[config.mk]
export PLATFORM = ihp-sg13g2
export DESIGN_NAME = ml_ahb_resp_mux_master_1
export DESIGN_NICKNAME = d
export VERILOG_FILES = /design/src/rtl/ml_ahb_resp_mux_master_1.sv
export SDC_FILE = /design/constraint.sdc
export NUM_CORES = 1
export LEC_CHECK = 0
export BUFFER_PORTS_ARGS = -buffer_cell sg13g2_buf_4
export CAP_MARGIN = 15
export CORE_UTILIZATION = 41
export CTS_BUF_LIST = sg13g2_buf_4 sg13g2_buf_8 sg13g2_buf_16
export CTS_CLUSTER_SIZE = 6
export DETAILED_ROUTE_END_ITERATION = 16
export PLACE_DENSITY = 0.88
export SYNTH_ARGS = -nofsm -noshare
export SYNTH_HDL_FRONTEND = slang
export SYNTH_SLANG_ARGS = --single-unit
[constraint.sdc]
create_clock -name hclk -period 2.09 [get_ports hclk]
set_input_delay 0.3135 -clock hclk [delete_from_list [all_inputs] [get_ports hclk]]
set_output_delay 0.3135 -clock hclk [all_outputs]
set_load 0.005 [all_outputs]
[src/rtl/ml_ahb_resp_mux_master_1.sv]
// AHB data-phase response mux for master 1 with embedded default slave.
// The decoder's address-phase select is captured while HREADY is high, and the
// selected slave's HRDATA/HREADY/HRESP are routed back in the data phase.
// Unmapped NONSEQ/SEQ accesses receive a two-cycle ERROR from the default slave.
// Completed default-slave errors are counted in a saturating debug counter.
`timescale 1ns/1ps

// Per-slave lane: passes the slave's response fields only when that slave owns
// the data phase, so the lanes can simply be OR-combined.
module ml_ahb_resp_lane #(
  parameter int DATA_WIDTH = 32
) (
  input  logic                  sel,
  input  logic [DATA_WIDTH-1:0] s_hrdata,
  input  logic                  s_hready,
  input  logic [1:0]            s_hresp,
  output logic [DATA_WIDTH-1:0] l_hrdata,
  output logic                  l_hready,
  output logic [1:0]            l_hresp
);
  // Gate every field with the lane select.
  always_comb begin
    l_hrdata = sel ? s_hrdata : '0;
    l_hready = sel & s_hready;
    l_hresp  = sel ? s_hresp : 2'b00;
  end
endmodule

module ml_ahb_resp_mux_master_1 #(
  parameter int NUM_SLAVES    = 2,
  parameter int DATA_WIDTH    = 32,
  parameter int ERR_CNT_WIDTH = 8
) (
  input  logic                             hclk,
  input  logic                             hresetn,
  input  logic [NUM_SLAVES-1:0]            hsel,
  input  logic                             hsel_default,
  input  logic [1:0]                       htrans,
  input  logic [NUM_SLAVES*DATA_WIDTH-1:0] s_hrdata,
  input  logic [NUM_SLAVES-1:0]            s_hready,
  input  logic [2*NUM_SLAVES-1:0]          s_hresp,
  output logic [DATA_WIDTH-1:0]            hrdata,
  output logic                             hready,
  output logic [1:0]                       hresp,
  input  logic                             err_clr,
  output logic [ERR_CNT_WIDTH-1:0]         err_count
);

  typedef enum logic [1:0] {ST_IDLE, ST_ERR1, ST_ERR2} dflt_state_t;

  dflt_state_t state, state_nxt;

  logic [NUM_SLAVES-1:0] sel_slave;   // data-phase owner among the real slaves
  logic                  sel_def;     // data-phase owner is the default slave
  logic [NUM_SLAVES-1:0] sel_low;     // lowest set bit of hsel
  logic                  any_hsel;
  logic                  xfer_active; // NONSEQ or SEQ
  logic                  dflt_go;     // qualifying default access sampled this edge
  logic                  dflt_ready;
  logic [1:0]            dflt_resp;

  logic [NUM_SLAVES-1:0][DATA_WIDTH-1:0] lane_rdata;
  logic [NUM_SLAVES-1:0]                 lane_ready;
  logic [NUM_SLAVES-1:0][1:0]            lane_resp;
  logic [DATA_WIDTH-1:0]                 mux_rdata;
  logic                                  mux_ready;
  logic [1:0]                            mux_resp;

  // Overlapping selects resolve to the lowest index; scanning downward lets the
  // lowest set bit be the last assignment.
  always_comb begin
    sel_low = '0;
    for (int i = NUM_SLAVES - 1; i >= 0; i--) begin
      if (hsel[i]) begin
        sel_low    = '0;
        sel_low[i] = 1'b1;
      end
    end
  end

  assign any_hsel    = |hsel;
  assign xfer_active = (htrans == 2'b10) || (htrans == 2'b11);
  assign dflt_go     = hready & hsel_default & ~any_hsel & xfer_active;

  // Address-phase capture; held through wait states.
  always_ff @(posedge hclk or negedge hresetn) begin
    if (!hresetn) begin
      sel_slave <= '0;
      sel_def   <= 1'b0;
    end else if (hready) begin
      sel_slave <= sel_low;
      sel_def   <= ~any_hsel & hsel_default;
    end
  end

  // Default-slave state register.
  always_ff @(posedge hclk or negedge hresetn) begin
    if (!hresetn) state <= ST_IDLE;
    else          state <= state_nxt;
  end

  // Default-slave next state and response: ERR1 stalls, ERR2 completes the ERROR.
  always_comb begin
    state_nxt  = state;
    dflt_ready = 1'b1;
    dflt_resp  = 2'b00;
    case (state)
      ST_IDLE: if (dflt_go) state_nxt = ST_ERR1;
      ST_ERR1: begin
        dflt_ready = 1'b0;
        dflt_resp  = 2'b01;
        state_nxt  = ST_ERR2;
      end
      ST_ERR2: begin
        dflt_resp = 2'b01;
        state_nxt = dflt_go ? ST_ERR1 : ST_IDLE;
      end
      default: state_nxt = ST_IDLE;
    endcase
  end

  // One masking lane per real slave.
  for (genvar g = 0; g < NUM_SLAVES; g++) begin : g_lane
    ml_ahb_resp_lane #(.DATA_WIDTH(DATA_WIDTH)) u_lane (
      .sel      (sel_slave[g]),
      .s_hrdata (s_hrdata[g*DATA_WIDTH +: DATA_WIDTH]),
      .s_hready (s_hready[g]),
      .s_hresp  (s_hresp[2*g +: 2]),
      .l_hrdata (lane_rdata[g]),
      .l_hready (lane_ready[g]),
      .l_hresp  (lane_resp[g])
    );
  end

  // OR-combine the masked lanes; at most one is selected.
  always_comb begin
    mux_rdata = '0;
    mux_resp  = 2'b00;
    for (int i = 0; i < NUM_SLAVES; i++) begin
      mux_rdata = mux_rdata | lane_rdata[i];
      mux_resp  = mux_resp  | lane_resp[i];
    end
    mux_ready = |lane_ready;
  end

  // Final response: default slave, a real slave, or an idle OKAY.
  always_comb begin
    hrdata = '0;
    hready = 1'b1;
    hresp  = 2'b00;
    if (sel_def) begin
      hready = dflt_ready;
      hresp  = dflt_resp;
    end else if (|sel_slave) begin
      hrdata = mux_rdata;
      hready = mux_ready;
      hresp  = mux_resp;
    end
  end

  // Count completed default-slave errors; clear wins over increment.
  always_ff @(posedge hclk or negedge hresetn) begin
    if (!hresetn)                           err_count <= '0;
    else if (err_clr)                       err_count <= '0;
    else if (state == ST_ERR2 && !(&err_count)) err_count <= err_count + 1'b1;
  end

endmodule

==> results of run 1 <==
==> flip-flops by register name, summed over array words and instances, names as in the netlist <==
signal     cells
sel_slave      2
state          2
sel_def        1
err_count      8
==> layout make-up <==
| cell class | count | area, sq um | area share |
|---|---|---|---|
| sequential | 13 | 637 | 0.172 |
| multi-input combinational | 121 | 1120 | 0.303 |
| clock buffer | 3 | 43.5 | 0.0118 |
| timing repair buffer | 136 | 1850 | 0.501 |
| clock inverter | 1 | 5.44 | 0.00147 |
| inverter | 7 | 38.1 | 0.0103 |
==> metal layers <==
metal | vias to the layer above | track usage | wire (um)
Metal3 | 58 | 0.127 | 2830
Metal5 | - | 0 | 0
Metal4 | 0 | 0.00184 | 380
Metal1 | 815 | - | -
Metal2 | 724 | 0.306 | 4660
==> cells by family (layout without fill, tap and decap cells) <==
kind of cell	count (synthesis)	after routing	share of synthesized area
flip-flops	13	13	0.336
AND/OR/NAND/NOR	72	72	0.312
buffers and inverters	20	147	0.0719
AO/OA/AOI/OAI	47	47	0.261
multiplexers	2	2	0.0192
==> power breakdown <==
part	internal (W)	switching, W	total [W]
clock network	0.0000544	0.0000533	0.000108
registers	0.000353	0.00000982	0.000363
logic	0.000289	0.000216	0.000505
total	0.000696	0.000279	0.000975
==> worst max-delay path: cells and delay by family, from the launching register on <==
kind	cells	cell delay, ns
buffers and inverters	4	0.63
DFF	1	0.25
and+or+nand+nor	1	0.07
==> cell usage after synthesis <==
cell / instances / area, sq um
a21oi_1: 7 / 63.5
a221oi_1: 1 / 14.5
a22oi_1: 35 / 380
and2_1: 2 / 18.1
and4_1: 2 / 29.0
buf_1: 11 / 79.8
buf_2: 2 / 18.1
dfrbpq_1: 13 / 637
inv_1: 7 / 38.1
mux2_1: 2 / 36.3
nand2_1: 7 / 50.8
nand2b_1: 3 / 27.2
nand3_1: 3 / 27.2
nand3b_1: 1 / 12.7
nor2_1: 41 / 298
nor2b_1: 5 / 45.4
nor3_1: 5 / 45.4
nor3_2: 1 / 16.3
nor4_1: 1 / 10.9
o21ai_1: 4 / 36.3
or2_1: 1 / 9.07
==> path summary, 6_finish.rpt <==
path | from | endpoint | slack, ns | depth (start not counted)
worst max-delay path | sel_def$_DFFE_PN0P_ | hrdata[2] | 0.65 | 5
worst min-delay path | err_clr | err_count[1]$_DFFE_PN0P_ | 0.27 | 2
worst max register to register | err_count[0]$_DFFE_PN0P_ | err_count[6]$_DFFE_PN0P_ | 1.13 | 4
worst min register to register | state[0]$_DFFE_PN0P_ | state[0]$_DFFE_PN0P_ | 0.28 | 1
max in group asynchronous | hresetn | sel_slave[1]$_DFFE_PN0P_ | 1.47 | 2
min in group asynchronous | hresetn | err_count[3]$_DFFE_PN0P_ | 0.33 | 1
==> metrics by stage <==
step / cell area [sq um] / total power [W] / util
floorplan: 1890 / 0.000540 / -
global placement: 3650 / 0.000861 / 0.839
detailed placement: 3650 / 0.000872 / 0.839
CTS: 3700 / 0.000979 / 0.850
global route: 3700 / 0.00103 / 0.850
finish: 3700 / 0.000975 / 0.850
==> flow_summary.yaml, run 1 <==
timing:
  period_minus_slack_ns: 1.44
  drv_slew: 0
  drv_fanout: 0
  worstMarginPinSlew_ns: 0.213
  fin_hold_ws_ns: 0.273
  finalSetupTns_ns: 0
  slew_headroom: 0.915
  rsz0062_at_grt: "no"
  hold_viol_final: 0
  finalClockSkew_ns: 0.00459
  finalWorstSetupSlack_ns: 0.647
  fmax_mhz: 693
  setup_violations: 0
  post-route-period-util: 0.690
flow_run:
  cap_violations: 0
critical_path:
  cpPeakStageDelay_ns: 0.25
  criticalPathCategory: "reg -> out"
  critPathSlowestCell: "dfrbpq_1"
  arrival_ns: 1.13
  crit_required_ns: 1.78
  endpoint_kind: "output port"
  startpoint_type: "flop"
  worstPathCellList: "buf_1 > buf_1 > buf_1 > nor2_1 > buf_4"
  cpMostUsedCell: "buf_1"
  cp_max_fo: 8
power_and_ir_drop:
  power.density_nw_per_um2: 264
  ir_drop_uv: 2900
  leakage_nw: 79.5
synthesis:
  syn_area_sq_um: 1890
  ys_seq_elements: 13
  yosysWarnings: 1
  synth.distinct_cells: 21
  syn-instance-count: 154
  synth_seq_area_share: 0.336
  syn_nets: 232
  postSynthAreaPerCell_sq_um: 12.3
detailed_routing:
  wire_per_inst_um: 28.0
  ant_nets: 0
  totalWireLength_um: 7870
  dr.pass1.iters: 4
  drtIter0Drc: 87
  drc_errors: 0
  viasPerCell: 5.68
  vias: 1597
clock_network:
  cts_made_buffers: 3
  cts_tree: "done"
  clk_pin_slew_ns: 0.04
  clk_latency_ns: 0.18
  clock_sink_count: 13
  root_buffer: "buf_4"
  cts_max_level: 1
  clockBufferDepth: 2
  ctsResizeCount: 0
  postCtsSetupRepairBufs: 0
  cts_hold_buf: 0
grt:
  grt_usage: 0.102
  first_global_vias: 1544
  grt_pass1_wl_um: 11700
  grt_start_max_net_pins: 9
  antenna_found_initial: 0
  gr-total-overflow: 0
floorplan:
  die_h_um: 103
  core_sq_um: 4350
  ioPinCount: 121
  fp.dieArea_sq_um: 10600
  chipWidth_um: 103
  tap_cells: 0
  start_util: 0.436
  num_rows: 17
placed_design:
  place_inst: 277
  dp_hpwl_um: 7110
  dp_worst_setup_slack_ns: 0.842
  io_buffers: 119
  place_congestion: 0.555
cells_and_area:
  antennaDiodeCount: 0
  areaGrowthSynthToFinish_pct: 95.1
  final_common_cell: "buf_4"
  final_cells: 281
  drive_above_1_share: 0.438
  mostFrequentLayoutCells: "buf_4 (122), nor2_1 (41), a22oi_1 (35)"
  fill_cells: 176
  nets: 360
run_status:
  status: "finished clean"
worst_hold_path:
  min_path_type: "in -> reg"
Note: power is estimated with default switching activity, not from simulation.
==> run 2: changes to the inputs <==
--- a/config.mk
+++ b/config.mk
@@ -7,11 +7,11 @@
 export LEC_CHECK = 0
 export BUFFER_PORTS_ARGS = -buffer_cell sg13g2_buf_4
 export CAP_MARGIN = 15
-export CORE_UTILIZATION = 41
+export CORE_UTILIZATION = 38
 export CTS_BUF_LIST = sg13g2_buf_4 sg13g2_buf_8 sg13g2_buf_16
 export CTS_CLUSTER_SIZE = 6
 export DETAILED_ROUTE_END_ITERATION = 16
-export PLACE_DENSITY = 0.88
+export PLACE_DENSITY = 0.82
 export SYNTH_ARGS = -nofsm -noshare
 export SYNTH_HDL_FRONTEND = slang
 export SYNTH_SLANG_ARGS = --single-unit
==> constraint.sdc (replaced) <==
create_clock -name hclk -period 1.4 [get_ports hclk]
set_input_delay 0.21 -clock hclk [delete_from_list [all_inputs] [get_ports hclk]]
set_output_delay 0.21 -clock hclk [all_outputs]
set_load 0.005 [all_outputs]
==> flow_summary.yaml, run 2 (same netlist as run 1, synthesis figures left out) <==
run_status:
  status: "finished clean"
detailed_routing:
  viasPerCell: 5.52
  vias: 1579
  dr.pass1.iters: 5
  ant_nets: 0
  wire_per_inst_um: 26.8
  drtIter0Drc: 74
  totalWireLength_um: 7670
  drc_errors: 0
timing:
  drv_slew: 0
  post-route-period-util: 0.888
  fmax_mhz: 804
  slew_headroom: 0.922
  worstMarginPinSlew_ns: 0.195
  hold_viol_final: 0
  finalSetupTns_ns: 0
  period_minus_slack_ns: 1.24
  setup_violations: 0
  rsz0062_at_grt: "no"
  finalClockSkew_ns: 0.00156
  drv_fanout: 0
  finalWorstSetupSlack_ns: 0.156
critical_path:
  endpoint_kind: "output port"
  r2r_cells: 4
  arrival_ns: 1.03
  r2r_end: "err_count[6]$_DFFE_PN0P_"
  startpoint_type: "flop"
  regToRegSetupSlack_ns: 0.41
  cp_max_fo: 8
  crit_required_ns: 1.19
  criticalPathCategory: "reg -> out"
  r2r-start: "err_count[0]$_DFFE_PN0P_"
power_and_ir_drop:
  switching_share: 0.280
  ir_drop_uv: 2320
  combPwrFrac: 0.524
  p_int_w: 0.00105
  power.density_nw_per_um2: 389
  p_clk_frac: 0.105
  p_seq_frac: 0.371
  power.switching_w: 0.000407
  leakage_nw: 95.5
floorplan:
  num_rows: 18
  chipWidth_um: 106
  die_h_um: 106
  core_sq_um: 4770
  ioPinCount: 121
  fp.dieArea_sq_um: 11200
  tap_cells: 0
  start_util: 0.397
cells_and_area:
  mostFrequentLayoutCells: "buf_4 (122), nor2_1 (41), a22oi_1 (35)"
  final_cells: 286
  areaGrowthSynthToFinish_pct: 97.0
  seq_area_sq_um: 637
  finish.utilization: 0.783
  nets: 365
  drive_above_1_share: 0.430
  largest_register_ffs: 8
  largest_registers: "err_count: 8 flops, sel_slave: 2 flops, state: 2 flops"
  multiInputGateArea_sq_um: 1120
  regMostFlops: "err_count"
  fill_cells: 245
  final_common_cell: "buf_4"
  antennaDiodeCount: 0
grt:
  gr-total-overflow: 0
  grt_start_max_net_pins: 9
  first_global_vias: 1525
  antenna_found_initial: 0
  grt_pass1_wl_um: 11300
  grt_usage: 0.0938
clock_network:
  root_buffer: "buf_4"
  cts_made_buffers: 3
  clockBufferDepth: 2
  postCtsSetupRepairBufs: 0
  cts_hold_buf: 0
  cts_tree: "done"
  clk_pin_slew_ns: 0.04
  clock_sink_count: 13
  cts_max_level: 1
  clk_latency_ns: 0.17
  ctsResizeCount: 0
flow_run:
  cap_violations: 0
worst_hold_path:
  holdPathEnd: "err_count[1]$_DFFE_PN0P_"
  holdPathStages: 2
  min_from: "err_clr"
  min_path_type: "in -> reg"
placed_design:
  dp_hpwl_um: 6920
  place_inst: 282
  place_congestion: 0.506
  io_buffers: 119
  dp_worst_setup_slack_ns: 0.356
[run 2: cell count changes in the layout (fill, tap and decap cells not counted), sizes merged]
cell | previous run | this run
buf | 139 | 144
[run 2: final cells by class]
cell class / count / area share
repair buffers: 141 / 0.506
multi-input cells: 121 / 0.300
flip-flops and latches: 13 / 0.171
clock buffers: 3 / 0.0117
inverters: 7 / 0.0102
clock inverters: 1 / 0.00146
[run 2: worst max path at each step]
stage | start | slack [ns] | endpoint
after floorplan | err_count[0]$_DFFE_PN0P_ | 0.56 | err_count[6]$_DFFE_PN0P_
after global placement | sel_slave[0]$_DFFE_PN0P_ | 0.37 | hrdata[21]
after detailed placement | sel_slave[0]$_DFFE_PN0P_ | 0.36 | hrdata[21]
after CTS | sel_slave[0]$_DFFE_PN0P_ | 0.16 | hrdata[21]
after global routing | sel_slave[0]$_DFFE_PN0P_ | 0.08 | hrdata[6]
final | sel_slave[0]$_DFFE_PN0P_ | 0.16 | hrdata[21]
[run 2: routing by layer]
layer	global-route usage	wire [um]
Metal2	0.275	4650
Metal5	0	0
Metal3	0.121	2760
Metal4	0	255
[run 2: metrics by stage]
stage	hold slack (ns)	area, sq um	power [W]
finish	0.177	3730	0.00145
global route	0.174	3730	0.00153
CTS	0.177	3730	0.00146
detailed placement	0.277	3680	0.00130
global placement	0.271	3680	0.00130
floorplan	0.254	1890	0.000806
[run 2: power groups by stage]
| stage | registers, W | logic (W) | clock network [W] |
|---|---|---|---|
| CTS | 0.000538 | 0.000763 | 0.000158 |
| finish | 0.000539 | 0.000761 | 0.000153 |
| detailed placement | 0.000545 | 0.000760 | 0 |
| global route | 0.000540 | 0.000821 | 0.000171 |
| floorplan | 0.000537 | 0.000269 | 0 |
| global placement | 0.000545 | 0.000752 | 0 |
[run 2: worst max-delay path: stages, from the launching register on]
cell      delay [ns]
dfrbpq_1        0.21
buf_1           0.17
buf_1           0.18
a22oi_1         0.10
nor2_1          0.09
buf_4           0.11
